Note: the PDK is modified. The flow below ran on IHP SG13G2 with a modified .lib file, in which the cells' delays, pin capacitances and power were randomly rescaled. The results are therefore not those of the original IHP SG13G2. The other PDK files (.lef, .gds, wire RC) are unchanged.

File: config.mk
export PLATFORM = ihp-sg13g2
export DESIGN_NAME = reset_sequencer
export DESIGN_NICKNAME = d
export VERILOG_FILES = /design/src/rtl/reset_sequencer.sv
export SDC_FILE = /design/constraint.sdc
export NUM_CORES = 1
export LEC_CHECK = 0
export BUFFER_PORTS_ARGS = -buffer_cell sg13g2_buf_2
export CORE_MARGIN = 22
export CORE_UTILIZATION = 25
export DETAILED_ROUTE_END_ITERATION = 8
export GPL_TIMING_DRIVEN = 0
export LIB_FILES = /design/modified/sg13g2_stdcell_typ_1p20V_25C.lib
export SYNTH_ARGS = -nofsm -noshare
export SYNTH_HDL_FRONTEND = slang
export SYNTH_SLANG_ARGS = --single-unit
File: constraint.sdc
create_clock -name clk_i -period 1.7 [get_ports clk_i]
set_clock_uncertainty 0.1 [all_clocks]
set_input_delay 0.17 -clock clk_i [delete_from_list [all_inputs] [get_ports clk_i]]
set_output_delay 0.17 -clock clk_i [all_outputs]
set_load 0.01 [all_outputs]
File: src/rtl/reset_sequencer.sv
// Staged reset release (core -> periph -> i2c) driven by PLL lock, with lock-loss and soft-request replay.
// Optional lock-timeout forcing is compiled in with `define RST_SEQ_LOCK_TIMEOUT_EN.
module reset_sequencer #(
  parameter int unsigned STAGE_DLY    = 16,
  parameter int unsigned SOFT_PULSE   = 8,
  parameter int unsigned LOCK_TIMEOUT = 1024,
  parameter int unsigned CNT_W        = 11
) (
  input  logic       clk_i,
  input  logic       rst_ni,
  input  logic       pll_locked_i,
  input  logic       soft_rst_req_i,
  output logic       rst_core_no,
  output logic       rst_periph_no,
  output logic       rst_i2c_no,
  output logic       seq_done_o,
  output logic [1:0] rst_cause_o,
  output logic       lock_timeout_o
);

  typedef enum logic [2:0] {
    HOLD, WAIT_LOCK, DLY_CORE, DLY_PERIPH, DLY_I2C, RUN, SOFT
  } state_e;

  localparam logic [1:0] CAUSE_LOSS    = 2'b01;
  localparam logic [1:0] CAUSE_SOFT    = 2'b10;
  localparam logic [1:0] CAUSE_TIMEOUT = 2'b11;

  // The cycle spent in WAIT_LOCK after lock_s rises counts toward the core gap.
  localparam logic [CNT_W-1:0] CORE_TC  = CNT_W'((STAGE_DLY > 1) ? STAGE_DLY - 2 : 0);
  localparam logic [CNT_W-1:0] STAGE_TC = CNT_W'(STAGE_DLY - 1);
  localparam logic [CNT_W-1:0] SOFT_TC  = CNT_W'(SOFT_PULSE - 1);
  localparam logic [CNT_W-1:0] LOCK_TC  = CNT_W'(LOCK_TIMEOUT - 1);
  localparam state_e           FIRST_DLY = (STAGE_DLY > 1) ? DLY_CORE : DLY_PERIPH;

  state_e           state_q, state_d;
  logic [CNT_W-1:0] cnt_q, cnt_d, tc_sel;
  logic             cnt_en;
  logic             sync_p0, lock_s;
  logic             lock_lost;
  logic             ev_loss, ev_soft, ev_timeout;
  logic             core_d, periph_d, i2c_d;
  logic [1:0]       cause_d;
  logic             timeout_flag;

  always_ff @(posedge clk_i or negedge rst_ni) begin
    if (!rst_ni) begin
      sync_p0 <= 1'b0;
      lock_s  <= 1'b0;
    end else begin
      sync_p0 <= pll_locked_i;
      lock_s  <= sync_p0;
    end
  end

`ifdef RST_SEQ_LOCK_TIMEOUT_EN
  logic timeout_q;
  always_ff @(posedge clk_i or negedge rst_ni) begin
    if (!rst_ni) timeout_q <= 1'b0;
    else         timeout_q <= timeout_q | ev_timeout;
  end
  assign timeout_flag   = timeout_q;
  assign lock_timeout_o = timeout_q;
`else
  assign timeout_flag   = 1'b0;
  assign lock_timeout_o = 1'b0;
`endif

  // Once the sequence has been forced without lock, lock_s is no longer trusted.
  assign lock_lost = !lock_s && !timeout_flag;

  // State register plus registered outputs
  always_ff @(posedge clk_i or negedge rst_ni) begin
    if (!rst_ni) begin
      state_q       <= HOLD;
      cnt_q         <= '0;
      rst_core_no   <= 1'b0;
      rst_periph_no <= 1'b0;
      rst_i2c_no    <= 1'b0;
      rst_cause_o   <= 2'b00;
    end else begin
      state_q       <= state_d;
      cnt_q         <= cnt_d;
      rst_core_no   <= core_d;
      rst_periph_no <= periph_d;
      rst_i2c_no    <= i2c_d;
      rst_cause_o   <= cause_d;
    end
  end

  // Next-state and counter
  always_comb begin
    state_d    = state_q;
    ev_loss    = 1'b0;
    ev_soft    = 1'b0;
    ev_timeout = 1'b0;
    tc_sel     = STAGE_TC;
    cnt_en     = 1'b1;
    case (state_q)
      HOLD: begin
        cnt_en  = 1'b0;
        state_d = WAIT_LOCK;
      end
      WAIT_LOCK: begin
        tc_sel = LOCK_TC;
`ifdef RST_SEQ_LOCK_TIMEOUT_EN
        if (lock_s) begin
          state_d = FIRST_DLY;
        end else if (cnt_q == LOCK_TC) begin
          state_d    = FIRST_DLY;
          ev_timeout = 1'b1;
        end
`else
        cnt_en = 1'b0;
        if (lock_s) state_d = FIRST_DLY;
`endif
      end
      DLY_CORE: begin
        tc_sel = CORE_TC;
        if (lock_lost)               ev_loss = 1'b1;
        else if (cnt_q == CORE_TC)   state_d = DLY_PERIPH;
      end
      DLY_PERIPH: begin
        if (lock_lost)               ev_loss = 1'b1;
        else if (cnt_q == STAGE_TC)  state_d = DLY_I2C;
      end
      DLY_I2C: begin
        if (lock_lost)               ev_loss = 1'b1;
        else if (cnt_q == STAGE_TC)  state_d = RUN;
      end
      RUN: begin
        cnt_en = 1'b0;
        if (lock_lost) begin
          ev_loss = 1'b1;
        end else if (soft_rst_req_i) begin
          ev_soft = 1'b1;
          state_d = SOFT;
        end
      end
      SOFT: begin
        tc_sel = SOFT_TC;
        if (lock_lost)               ev_loss = 1'b1;
        else if (cnt_q == SOFT_TC)   state_d = WAIT_LOCK;
      end
      default: state_d = HOLD;
    endcase
    if (ev_loss) state_d = WAIT_LOCK;

    cnt_d = cnt_q;
    if (state_d != state_q)             cnt_d = '0;
    else if (cnt_en && cnt_q != tc_sel) cnt_d = cnt_q + 1'b1;
  end

  // Output decode from the next state, so releases land on the transition edge
  always_comb begin
    core_d   = (state_d == DLY_PERIPH) || (state_d == DLY_I2C) || (state_d == RUN);
    periph_d = (state_d == DLY_I2C) || (state_d == RUN);
    i2c_d    = (state_d == RUN);
    cause_d  = rst_cause_o;
    if (ev_loss)         cause_d = CAUSE_LOSS;
    else if (ev_soft)    cause_d = CAUSE_SOFT;
    else if (ev_timeout) cause_d = CAUSE_TIMEOUT;
  end

  assign seq_done_o = (state_q == RUN);

endmodule

File: ihp-sg13g2_excerpts/config.mk
# From ihp-sg13g2/config.mk (excerpt)
# The design's config.mk overrides what is set with ?=.
export DONT_USE_CELLS += \
sg13g2_lgcp_1 \
sg13g2_sighold \
sg13g2_slgcp_1 \
sg13g2_dfrbp_2
export CORE_MARGIN ?= 17.5
export PLACE_DENSITY ?= 0.65
export MIN_ROUTING_LAYER    ?= Metal2
export MAX_ROUTING_LAYER    ?= Metal5
File: ihp-sg13g2_excerpts/tech.lef
# From ihp-sg13g2/lef/sg13g2_tech.lef (excerpt)
LAYER Metal2
  TYPE ROUTING ;
  DIRECTION VERTICAL ;
  PITCH 0.48 ;
  WIDTH 0.20 ;
END Metal2
LAYER Metal3
  TYPE ROUTING ;
  DIRECTION HORIZONTAL ;
  PITCH 0.42 ;
  WIDTH 0.20 ;
END Metal3
LAYER Metal4
  TYPE ROUTING ;
  DIRECTION VERTICAL ;
  PITCH 0.48 ;
  WIDTH 0.20 ;
END Metal4
LAYER Metal5
  TYPE ROUTING ;
  DIRECTION HORIZONTAL ;
  PITCH 0.42 ;
  WIDTH 0.20 ;
END Metal5
# From ihp-sg13g2/lef/sg13g2_stdcell.lef (excerpt)
SITE CoreSite
  CLASS CORE ;
  SIZE 0.48 BY 3.78 ;
END CoreSite
File: ihp-sg13g2_excerpts/setRC.tcl
# From ihp-sg13g2/setRC.tcl (excerpt)
# Resistance in kohm and capacitance in pF, per um of wire. Final timing uses extracted values instead.
set_layer_rc -layer Metal2 -resistance 2.53519E-03 -capacitance 1.69121E-04
set_layer_rc -layer Metal3 -resistance 1.54329E-03 -capacitance 1.82832E-04
set_layer_rc -layer Metal4 -resistance 6.31424E-04 -capacitance 1.66454E-04
set_layer_rc -layer Metal5 -resistance 6.84051E-04 -capacitance 8.57431E-05
set_wire_rc -signal -resistance 2.07259E-03 -capacitance 1.73072E-04
set_wire_rc -clock -resistance 2.48603E-03 -capacitance 1.44812E-04
File: ihp-sg13g2_excerpts/modified/cells.lib
/* Modified .lib (not the original IHP SG13G2 values) */
/* Excerpt of the modified library that the flow read. It holds, for a selection of cell families,
   the type with the most total area after synthesis. It also covers part of the worst setup path
   after synthesis. Delay tables are given for some arcs of that path, cut to the rows and columns
   near its slews and loads. Where several tables fit an arc's edges, the slowest sets its delay;
   tables that set no delay on this path are left out. Further tables are examples, with their first
   few index points only. Other cells, attributes and tables are omitted. */
/* /design/modified/sg13g2_stdcell_typ_1p20V_25C.lib (modified) */
library (sg13g2_stdcell_typ_1p20V_25C) {
  delay_model : table_lookup;
  capacitive_load_unit (1,pf);
  leakage_power_unit : "1pW";
  time_unit : "1ns";
  voltage_unit : "1V";
  nom_voltage : 1.2;
  power_lut_template (POWER_7x7ds1) {
    variable_1 : input_transition_time;
    variable_2 : total_output_net_capacitance;
  }
  lu_table_template (TIMING_DELAY_7x7ds1) {
    variable_1 : input_net_transition;
    variable_2 : total_output_net_capacitance;
  }
  power_lut_template (passive_POWER_7x1ds1) {
    variable_1 : input_transition_time;
  }
  cell (sg13g2_a221oi_1) {
    area : 14.5152;
    cell_leakage_power : 135.756;
    pin (Y) {
      direction : "output";
      function : "!((A1*A2)+(B1*B2)+C1)";
      max_capacitance : 0.3;
      timing () {
        related_pin : "B1";
        timing_sense : negative_unate;
        timing_type : combinational;
        when : "(A1 * !A2 * B2 * !C1)";
        cell_rise (TIMING_DELAY_7x7ds1) {
          index_1 ("0.0186, 0.0966");
          index_2 ("0.001, 0.0234");
          values ( \
            "0.0782572, 0.24291", \
            "0.100126, 0.267279" \
          );
        }
      }
    }
    pin (A1) {
      direction : "input";
      capacitance : 0.00308521;
    }
    pin (A2) {
      direction : "input";
      capacitance : 0.00312257;
    }
    pin (B1) {
      direction : "input";
      capacitance : 0.00304151;
    }
    pin (B2) {
      direction : "input";
      capacitance : 0.00314141;
    }
    pin (C1) {
      direction : "input";
      capacitance : 0.00297014;
    }
  }
  cell (sg13g2_and2_1) {
    area : 9.072;
    cell_leakage_power : 154.123;
    pin (X) {
      direction : "output";
      function : "(A*B)";
      max_capacitance : 0.3;
      timing () {
        related_pin : "B";
        timing_sense : positive_unate;
        timing_type : combinational;
        cell_fall (TIMING_DELAY_7x7ds1) {
          index_1 ("0.0186, 0.0966");
          index_2 ("0.001, 0.0234");
          values ( \
            "0.0442403, 0.0849348", \
            "0.0701034, 0.111612" \
          );
        }
      }
    }
    pin (A) {
      direction : "input";
      capacitance : 0.00292394;
    }
    pin (B) {
      direction : "input";
      capacitance : 0.00291654;
    }
  }
  cell (sg13g2_buf_1) {
    area : 7.2576;
    cell_leakage_power : 147.825;
    pin (X) {
      direction : "output";
      function : "A";
      max_capacitance : 0.3;
    }
    pin (A) {
      direction : "input";
      capacitance : 0.00248973;
    }
  }
  cell (sg13g2_buf_8) {
    area : 23.5872;
    pin (X) {
      direction : "output";
      function : "A";
      max_capacitance : 2.4;
      timing () {
        related_pin : "A";
        timing_sense : positive_unate;
        timing_type : combinational;
        cell_fall (TIMING_DELAY_7x7ds1) {
          index_1 ("0.0186, 0.0966");
          index_2 ("0.001, 0.1872");
          values ( \
            "0.0643016, 0.131156", \
            "0.102202, 0.17029" \
          );
        }
      }
    }
    pin (A) {
      direction : "input";
      capacitance : 0.00942236;
    }
  }
  cell (sg13g2_dfrbpq_1) {
    area : 48.9888;
    cell_leakage_power : 709.617;
    pin (Q) {
      direction : "output";
      function : "IQ";
      max_capacitance : 0.3;
      timing () {
        related_pin : "CLK";
        timing_sense : non_unate;
        timing_type : rising_edge;
        cell_fall (TIMING_DELAY_7x7ds1) {
          index_1 ("0.0186, 0.0966, 0.174");
          index_2 ("0.001, 0.0234");
          values ( \
            "0.143485, 0.19448", \
            "0.178461, 0.229573", \
            "0.201975, 0.25306" \
          );
        }
      }
    }
    pin (CLK) {
      direction : "input";
      capacitance : 0.0026312;
      internal_power () {
        rise_power (passive_POWER_7x1ds1) {
          index_1 ("0.0186, 0.0966, 0.174");
          values ( \
            "0.00961072, 0.00927463, 0.0092976" \
          );
        }
      }
    }
    pin (D) {
      direction : "input";
      capacitance : 0.00134864;
    }
    pin (RESET_B) {
      direction : "input";
      capacitance : 0.00483233;
    }
    ff (IQ,IQN) {
      clear : "RESET_B'";
      clocked_on : "CLK";
      next_state : "D";
    }
  }
  cell (sg13g2_inv_1) {
    area : 5.4432;
    cell_leakage_power : 51.6626;
    pin (Y) {
      direction : "output";
      function : "!(A)";
      max_capacitance : 0.3;
      timing () {
        related_pin : "A";
        timing_sense : negative_unate;
        timing_type : combinational;
        cell_rise (TIMING_DELAY_7x7ds1) {
          index_1 ("0.0186, 0.0966");
          index_2 ("0.001, 0.0234");
          values ( \
            "0.0180969, 0.0747093", \
            "0.0350534, 0.112094" \
          );
        }
      }
    }
    pin (A) {
      direction : "input";
      capacitance : 0.00361299;
    }
  }
  cell (sg13g2_mux2_1) {
    area : 18.144;
    cell_leakage_power : 310.387;
    pin (X) {
      direction : "output";
      function : "(!S*A0)+(S*A1)";
      max_capacitance : 0.3;
      timing () {
        related_pin : "A0";
        timing_sense : positive_unate;
        timing_type : combinational;
        cell_rise (TIMING_DELAY_7x7ds1) {
          index_1 ("0.0186, 0.0966, 0.174");
          index_2 ("0.001, 0.0234, 0.039");
          values ( \
            "0.0482127, 0.0913093, 0.118398", \
            "0.0698852, 0.113185, 0.140333", \
            "0.0846331, 0.128478, 0.155713" \
          );
        }
      }
    }
    pin (A0) {
      direction : "input";
      capacitance : 0.00336447;
    }
    pin (A1) {
      direction : "input";
      capacitance : 0.00349038;
    }
    pin (S) {
      direction : "input";
      capacitance : 0.00611088;
    }
  }
  cell (sg13g2_nand2b_1) {
    area : 9.072;
    cell_leakage_power : 165.917;
    pin (Y) {
      direction : "output";
      function : "!(!A_N*B)";
      max_capacitance : 0.3;
    }
    pin (A_N) {
      direction : "input";
      capacitance : 0.00280272;
    }
    pin (B) {
      direction : "input";
      capacitance : 0.00378171;
    }
  }
  cell (sg13g2_nand4_1) {
    area : 10.8864;
    pin (Y) {
      direction : "output";
      function : "!(A*B*C*D)";
      max_capacitance : 0.3;
      timing () {
        related_pin : "C";
        timing_sense : negative_unate;
        timing_type : combinational;
        cell_fall (TIMING_DELAY_7x7ds1) {
          index_1 ("0.0966, 0.174, 0.3294");
          index_2 ("0.001, 0.0234, 0.039");
          values ( \
            "0.0954044, 0.261263, 0.373124", \
            "0.111714, 0.284985, 0.397477", \
            "0.135806, 0.327592, 0.443676" \
          );
        }
      }
    }
    pin (A) {
      direction : "input";
      capacitance : 0.00358879;
    }
    pin (B) {
      direction : "input";
      capacitance : 0.00376292;
    }
    pin (C) {
      direction : "input";
      capacitance : 0.00378634;
    }
    pin (D) {
      direction : "input";
      capacitance : 0.00374917;
    }
  }
  cell (sg13g2_nor3_1) {
    area : 9.072;
    cell_leakage_power : 98.8875;
    pin (Y) {
      direction : "output";
      function : "!(A+B+C)";
      max_capacitance : 0.3;
      timing () {
        related_pin : "A";
        timing_sense : negative_unate;
        timing_type : combinational;
        cell_rise (TIMING_DELAY_7x7ds1) {
          index_1 ("0.0186, 0.0966, 0.174");
          index_2 ("0.001, 0.0234");
          values ( \
            "0.0767666, 0.275602", \
            "0.10234, 0.302984", \
            "0.117871, 0.324683" \
          );
        }
      }
      internal_power () {
        related_pin : "C";
        rise_power (POWER_7x7ds1) {
          index_1 ("0.0186, 0.0966");
          index_2 ("0.001, 0.0234, 0.039");
          values ( \
            "0.00233686, 0.00259391, 0.00258885", \
            "0.00223066, 0.00242514, 0.00243701" \
          );
        }
      }
    }
    pin (A) {
      direction : "input";
      capacitance : 0.00340241;
    }
    pin (B) {
      direction : "input";
      capacitance : 0.00341515;
    }
    pin (C) {
      direction : "input";
      capacitance : 0.0032756;
    }
  }
  cell (sg13g2_o21ai_1) {
    area : 9.072;
    cell_leakage_power : 160.833;
    pin (Y) {
      direction : "output";
      function : "!((A1+A2)*B1)";
      max_capacitance : 0.3;
      timing () {
        related_pin : "A1";
        timing_sense : negative_unate;
        timing_type : combinational;
        cell_rise (TIMING_DELAY_7x7ds1) {
          index_1 ("0.0186, 0.0966");
          index_2 ("0.001, 0.0234, 0.039");
          values ( \
            "0.0581521, 0.194555, 0.287956", \
            "0.082953, 0.222748, 0.316395" \
          );
        }
      }
      internal_power () {
        related_pin : "B1";
        rise_power (POWER_7x7ds1) {
          index_1 ("0.0186, 0.0966, 0.174");
          index_2 ("0.001, 0.0234");
          values ( \
            "0.00177792, 0.00231708", \
            "0.00161691, 0.00206929", \
            "0.00177258, 0.00191743" \
          );
        }
      }
    }
    pin (A1) {
      direction : "input";
      capacitance : 0.00289953;
    }
    pin (A2) {
      direction : "input";
      capacitance : 0.00287292;
    }
    pin (B1) {
      direction : "input";
      capacitance : 0.00276028;
    }
  }
  cell (sg13g2_or3_1) {
    area : 12.7008;
    cell_leakage_power : 117.046;
    pin (X) {
      direction : "output";
      function : "(A+B+C)";
      max_capacitance : 0.3;
      timing () {
        related_pin : "A";
        timing_sense : positive_unate;
        timing_type : combinational;
        cell_rise (TIMING_DELAY_7x7ds1) {
          index_1 ("0.0186, 0.0966, 0.174");
          index_2 ("0.001, 0.0234");
          values ( \
            "0.0438984, 0.089894", \
            "0.0717006, 0.117964", \
            "0.0906025, 0.137609" \
          );
        }
      }
    }
    pin (A) {
      direction : "input";
      capacitance : 0.00274988;
    }
    pin (B) {
      direction : "input";
      capacitance : 0.00267929;
    }
    pin (C) {
      direction : "input";
      capacitance : 0.00254726;
    }
  }
  cell (sg13g2_tielo) {
    area : 7.2576;
    cell_leakage_power : 52.6417;
    pin (L_LO) {
      direction : "output";
      function : "0";
    }
  }
  cell (sg13g2_xnor2_1) {
    area : 14.5152;
    pin (Y) {
      direction : "output";
      function : "!(A^B)";
      max_capacitance : 0.3;
      timing () {
        related_pin : "B";
        timing_sense : non_unate;
        timing_type : combinational;
        cell_fall (TIMING_DELAY_7x7ds1) {
          index_1 ("0.0966, 0.174, 0.3294");
          index_2 ("0.001, 0.0234");
          values ( \
            "0.0405184, 0.10414", \
            "0.0499937, 0.122809", \
            "0.0622212, 0.153617" \
          );
        }
      }
    }
    pin (A) {
      direction : "input";
      capacitance : 0.00663371;
    }
    pin (B) {
      direction : "input";
      capacitance : 0.00600421;
    }
  }
  cell (sg13g2_xor2_1) {
    area : 14.5152;
    cell_leakage_power : 147.854;
    pin (X) {
      direction : "output";
      function : "(A^B)";
      max_capacitance : 0.3;
    }
    pin (A) {
      direction : "input";
      capacitance : 0.00677942;
    }
    pin (B) {
      direction : "input";
      capacitance : 0.00606002;
    }
  }
}
Results with the modified .lib:
**Use of the excerpt's cells after synthesis**

Instances and area:

| cell | count | area of all instances (µm²) |
|---|---|---|
| dfrbpq_1 | 21 | 1,028.8 |
| o21ai_1 | 15 | 136.1 |
| nor3_1 | 11 | 99.8 |
| a221oi_1 | 6 | 87.1 |
| xor2_1 | 6 | 87.1 |
| and2_1 | 9 | 81.6 |
| nand2b_1 | 7 | 63.5 |
| mux2_1 | 3 | 54.4 |
| buf_1 | 6 | 43.5 |
| xnor2_1 | 3 | 43.5 |
| or3_1 | 3 | 38.1 |
| nand4_1 | 3 | 32.7 |
| buf_8 | 1 | 23.6 |
| inv_1 | 4 | 21.8 |
| tielo | 1 | 7.3 |
| other types (15) | 54 | 544.2 |
| all cells | 153 | 2,393.1 |

**Cell delays on the worst setup path before layout**

No wires, ideal clock.

- Path kind: register to register
- Launch clock arrival: 0.0000 ns

Arcs:

| cell | timing arc | transitions | slew at the input (ns) | output load (pF) | arc delay (ns) | output arrival (ns) |
|---|---|---|---|---|---|---|
| dfrbpq_1 | CLK -> Q | rise -> fall | 0.0000 | 0.0191 | 0.1764 | 0.1764 |
| nor4_2 | A -> Y | fall -> rise | 0.0618 | 0.0204 | 0.2422 | 0.4186 |
| nand4_1 | C -> Y | rise -> fall | 0.2324 | 0.0029 | 0.1357 | 0.5542 |
| and2_1 | B -> X | fall -> fall | 0.0810 | 0.0030 | 0.0687 | 0.6230 |
| a221oi_1 | B1 -> Y | fall -> rise | 0.0165 | 0.0131 | 0.1665 | 0.7895 |
| xnor2_1 | B -> Y | rise -> fall | 0.1890 | 0.0127 | 0.0902 | 0.8796 |
| buf_8 | A -> X | fall -> fall | 0.0634 | 0.0334 | 0.0978 | 0.9774 |
| nor3_1 | A -> Y | fall -> rise | 0.0300 | 0.0013 | 0.0835 | 1.0610 |

- Data arrival time: 1.0610 ns
- Required time: 1.4799 ns
- Slack: 0.4189 ns

Results with the modified .lib:
==> results_dict.tcl <==
set metrics [dict create \
    status "completed" \
    p_int_uw 953 \
    fin_setup_tns_ps 0 \
    crit_path_start "cnt_q[7]" \
    yosysWarnings 1 \
    clock.fmax_mhz 623 \
    grt_pass1_wl_um 7170 \
    rrSetupSlack_ps 90 \
    finalPower_mw 1.40 \
    cts_sinks 21 \
    critPathKind "flip-flop to flip-flop" \
    utilization_pct 29.3 \
    syn_nets 157 \
    ys_seq_area_share_pct 43.0 \
    hold_violations 0 \
    yosys_most_used_dff "dfrbpq_1" \
    viasPerCell 6.47 \
    pin_count 11 \
    drt-total-wl_um 4520 \
    die_area_um2 20100 \
    dr_total_vias 1197 \
    place_ws_ps 44.3 \
    crit_arrival_ps 1590 \
    worstSetupEndpointType "flip-flop" \
    drv_slew 0 \
    crit_required_ps 1680 \
    syn_area_um2 2390 \
    drt_iter0_markers 50 \
    ant_nets 0 \
    worst_pin_slew_ps 320 \
    avgSynthCellArea_um2 15.6 \
    p_switching_uw 443 \
    power_density_nw_per_um2 518 \
    power_frac_clock_pct 18.3 \
    hold_path_class "input port to flip-flop" \
    layout-drive-gt1-share_pct 14.1 \
    drv_fanout 0 \
    syn_inst 153 \
    layout.nets 188 \
    grt_start_max_net_pins 9 \
    p_leak_nw 386 \
    start_util_pct 26.0 \
    place.gp.congestion 0.471 \
    portBuffers 9 \
    taps 0 \
    post-route-drc-count 0 \
    reg2reg_to "cnt_q[8]" \
    grtUsageTotal_pct 3.24 \
    firstDrtPassIters 4 \
    clock_latency_ps 200 \
    endpoint "cnt_q[8]" \
    switching_share_pct 31.7 \
    fin_crit_ps 1610 \
    r2r_start "cnt_q[7]" \
    syn2layout_area_growth_pct 12.7 \
    slew_headroom_pct 87.2 \
    die_x_um 142 \
    setup_viol 0 \
    p_seq_share_pct 49.0 \
    synth_cell_types 30 \
    die_y_um 142 \
    core-area_um2 9210 \
    critical_path.max_fanout 8 \
    path_clk_slew_ps 50 \
    synth.ff_latch_count 21 \
    grt_pass1_vias 1223 \
    clock-root-buffer "buf_4" \
    max_cap_violations 0 \
    num_rows 25 \
    finalCritPeriodShare_pct 94.4 \
    combPwrFrac_pct 32.7 \
    cp-start-kind "flip-flop" \
    cts_inserted_buffers 5 \
    place_hpwl_um 3490 \
    cts_buffer_depth 2 \
    post_drt_wl_per_cell_um 24.4 \
    reg2reg_depth 9 \
    ir_worst_vdd_mv 3.25 \
    antenna_found_initial 0 \
    antenna_cells 0 \
    cts_max_level 2 \
    grt-ovfl-total 0 \
    fin_ws_ps 95.0 \
    cts_tree "done" \
]
[layout by cell type, fill, tap and decap left out, types with 7 or more instances in the layout]
cell       n
nand2b_1   7
buf_1     19
and2_1     9
o21ai_1   15
nor3_1    11
nand2_1    7
nor2_1     8
buf_2     16
nor2b_1    7
dfrbpq_1  21
[synth_stat cells, drive strengths merged (2+ instances only)]
cell type  instances  area [um^2]
and4               4         58.1
a21o               3         38.1
and2               9         81.6
nor2               8         58.1
or3                3         38.1
nand4              3         32.7
a221oi             6         87.1
mux2               3         54.4
nand2              7         50.8
nand3b             2         25.4
nor2b              8         72.6
dfrbpq            21         1030
buf               10         94.3
a21oi              7         68.9
nand2b             7         63.5
and3               3         38.1
nor3              12          116
nand3              3         27.2
inv                4         21.8
xor2               6         87.1
o21ai             15          136
xnor2              3         43.5
a22oi              3         32.5
[logic make-up (layout without fill, tap and decap cells)]
logic type,count (synthesis),in the layout,share of synthesized area [%]
flip-flops,21,21,43.0
XOR/XNOR,9,9,5.46
AO/OA/AOI/OAI,34,34,15.2
other,1,1,0.303
AND/OR/NAND/NOR,71,71,29.0
buffers and inverters,14,46,4.85
multiplexers,3,3,2.27
[layout make-up]
cell class | count | area, um^2
Fill cell | 645 | 6510
Multi-Input combinational cell | 117 | 1240
Sequential cell | 21 | 1030
Timing Repair Buffer | 24 | 201
Clock buffer | 8 | 99.8
Buffer | 10 | 94.3
Inverter | 4 | 21.8
Tie cell | 1 | 7.26
[metal layers]
layer,GRT usage [%],up-vias,wire [um]
Metal1,-,626,-
Metal3,5.40,31,2080
Metal4,0,0,201
Metal5,0,-,0
Metal2,7.84,540,2240
[through the flow]
step / area [um^2] / std cells / hold WS [ps]
floorplan: 2390 / 153 / 70.2
global placement: 2470 / 162 / 71.3
detailed placement: 2560 / 174 / 71.9
CTS: 2680 / 183 / 64.5
global route: 2700 / 185 / 62.1
finish: 2700 / 185 / 78.1
[flip-flops by register name, indices dropped and copies added (netlist names)]
signal and count:
cnt_q 11, state_q 3, rst_cause_o 2, lock_s 1, rst_core_no 1, rst_i2c_no 1, rst_periph_no 1, sync_p0 1
[power groups by stage]
stage / registers [mW] / clock network [mW] / logic (mW)
global route: 0.688 / 0.282 / 0.507
CTS: 0.683 / 0.263 / 0.452
detailed placement: 0.692 / 0 / 0.447
finish: 0.684 / 0.256 / 0.456
floorplan: 0.683 / 0 / 0.312
global placement: 0.690 / 0 / 0.409
[worst max-delay path: stages (launching register included)]
cell	delay (ps)
dfrbpq_1	210
nor4_2	270
buf_1	150
and3_1	150
and4_1	120
o21ai_1	80
o21ai_1	90
buf_2	100
buf_2	140
nor3_1	70
[what timing repair did]
item                                    CTS  global route
resized for setup                         0             2
hold buffers                              1             0
setup buffers                             0             2
endpoints found under the setup margin    0            10
hold endpoints to repair                  1             0
[worst min-delay path by stage]
| stage | startpoint | end | slack (ps) | cells past startpoint |
|---|---|---|---|---|
| floorplan | sync_p0 | lock_s | 70 | 0 |
| global placement | sync_p0 | lock_s | 70 | 0 |
| detailed placement | sync_p0 | lock_s | 70 | 0 |
| CTS | soft_rst_req_i | rst_cause_o[1] | 60 | 3 |
| global route | soft_rst_req_i | rst_cause_o[1] | 60 | 3 |
| finish | soft_rst_req_i | rst_cause_o[1] | 80 | 3 |
No activity file was read; power rests on OpenSTA's default activity.
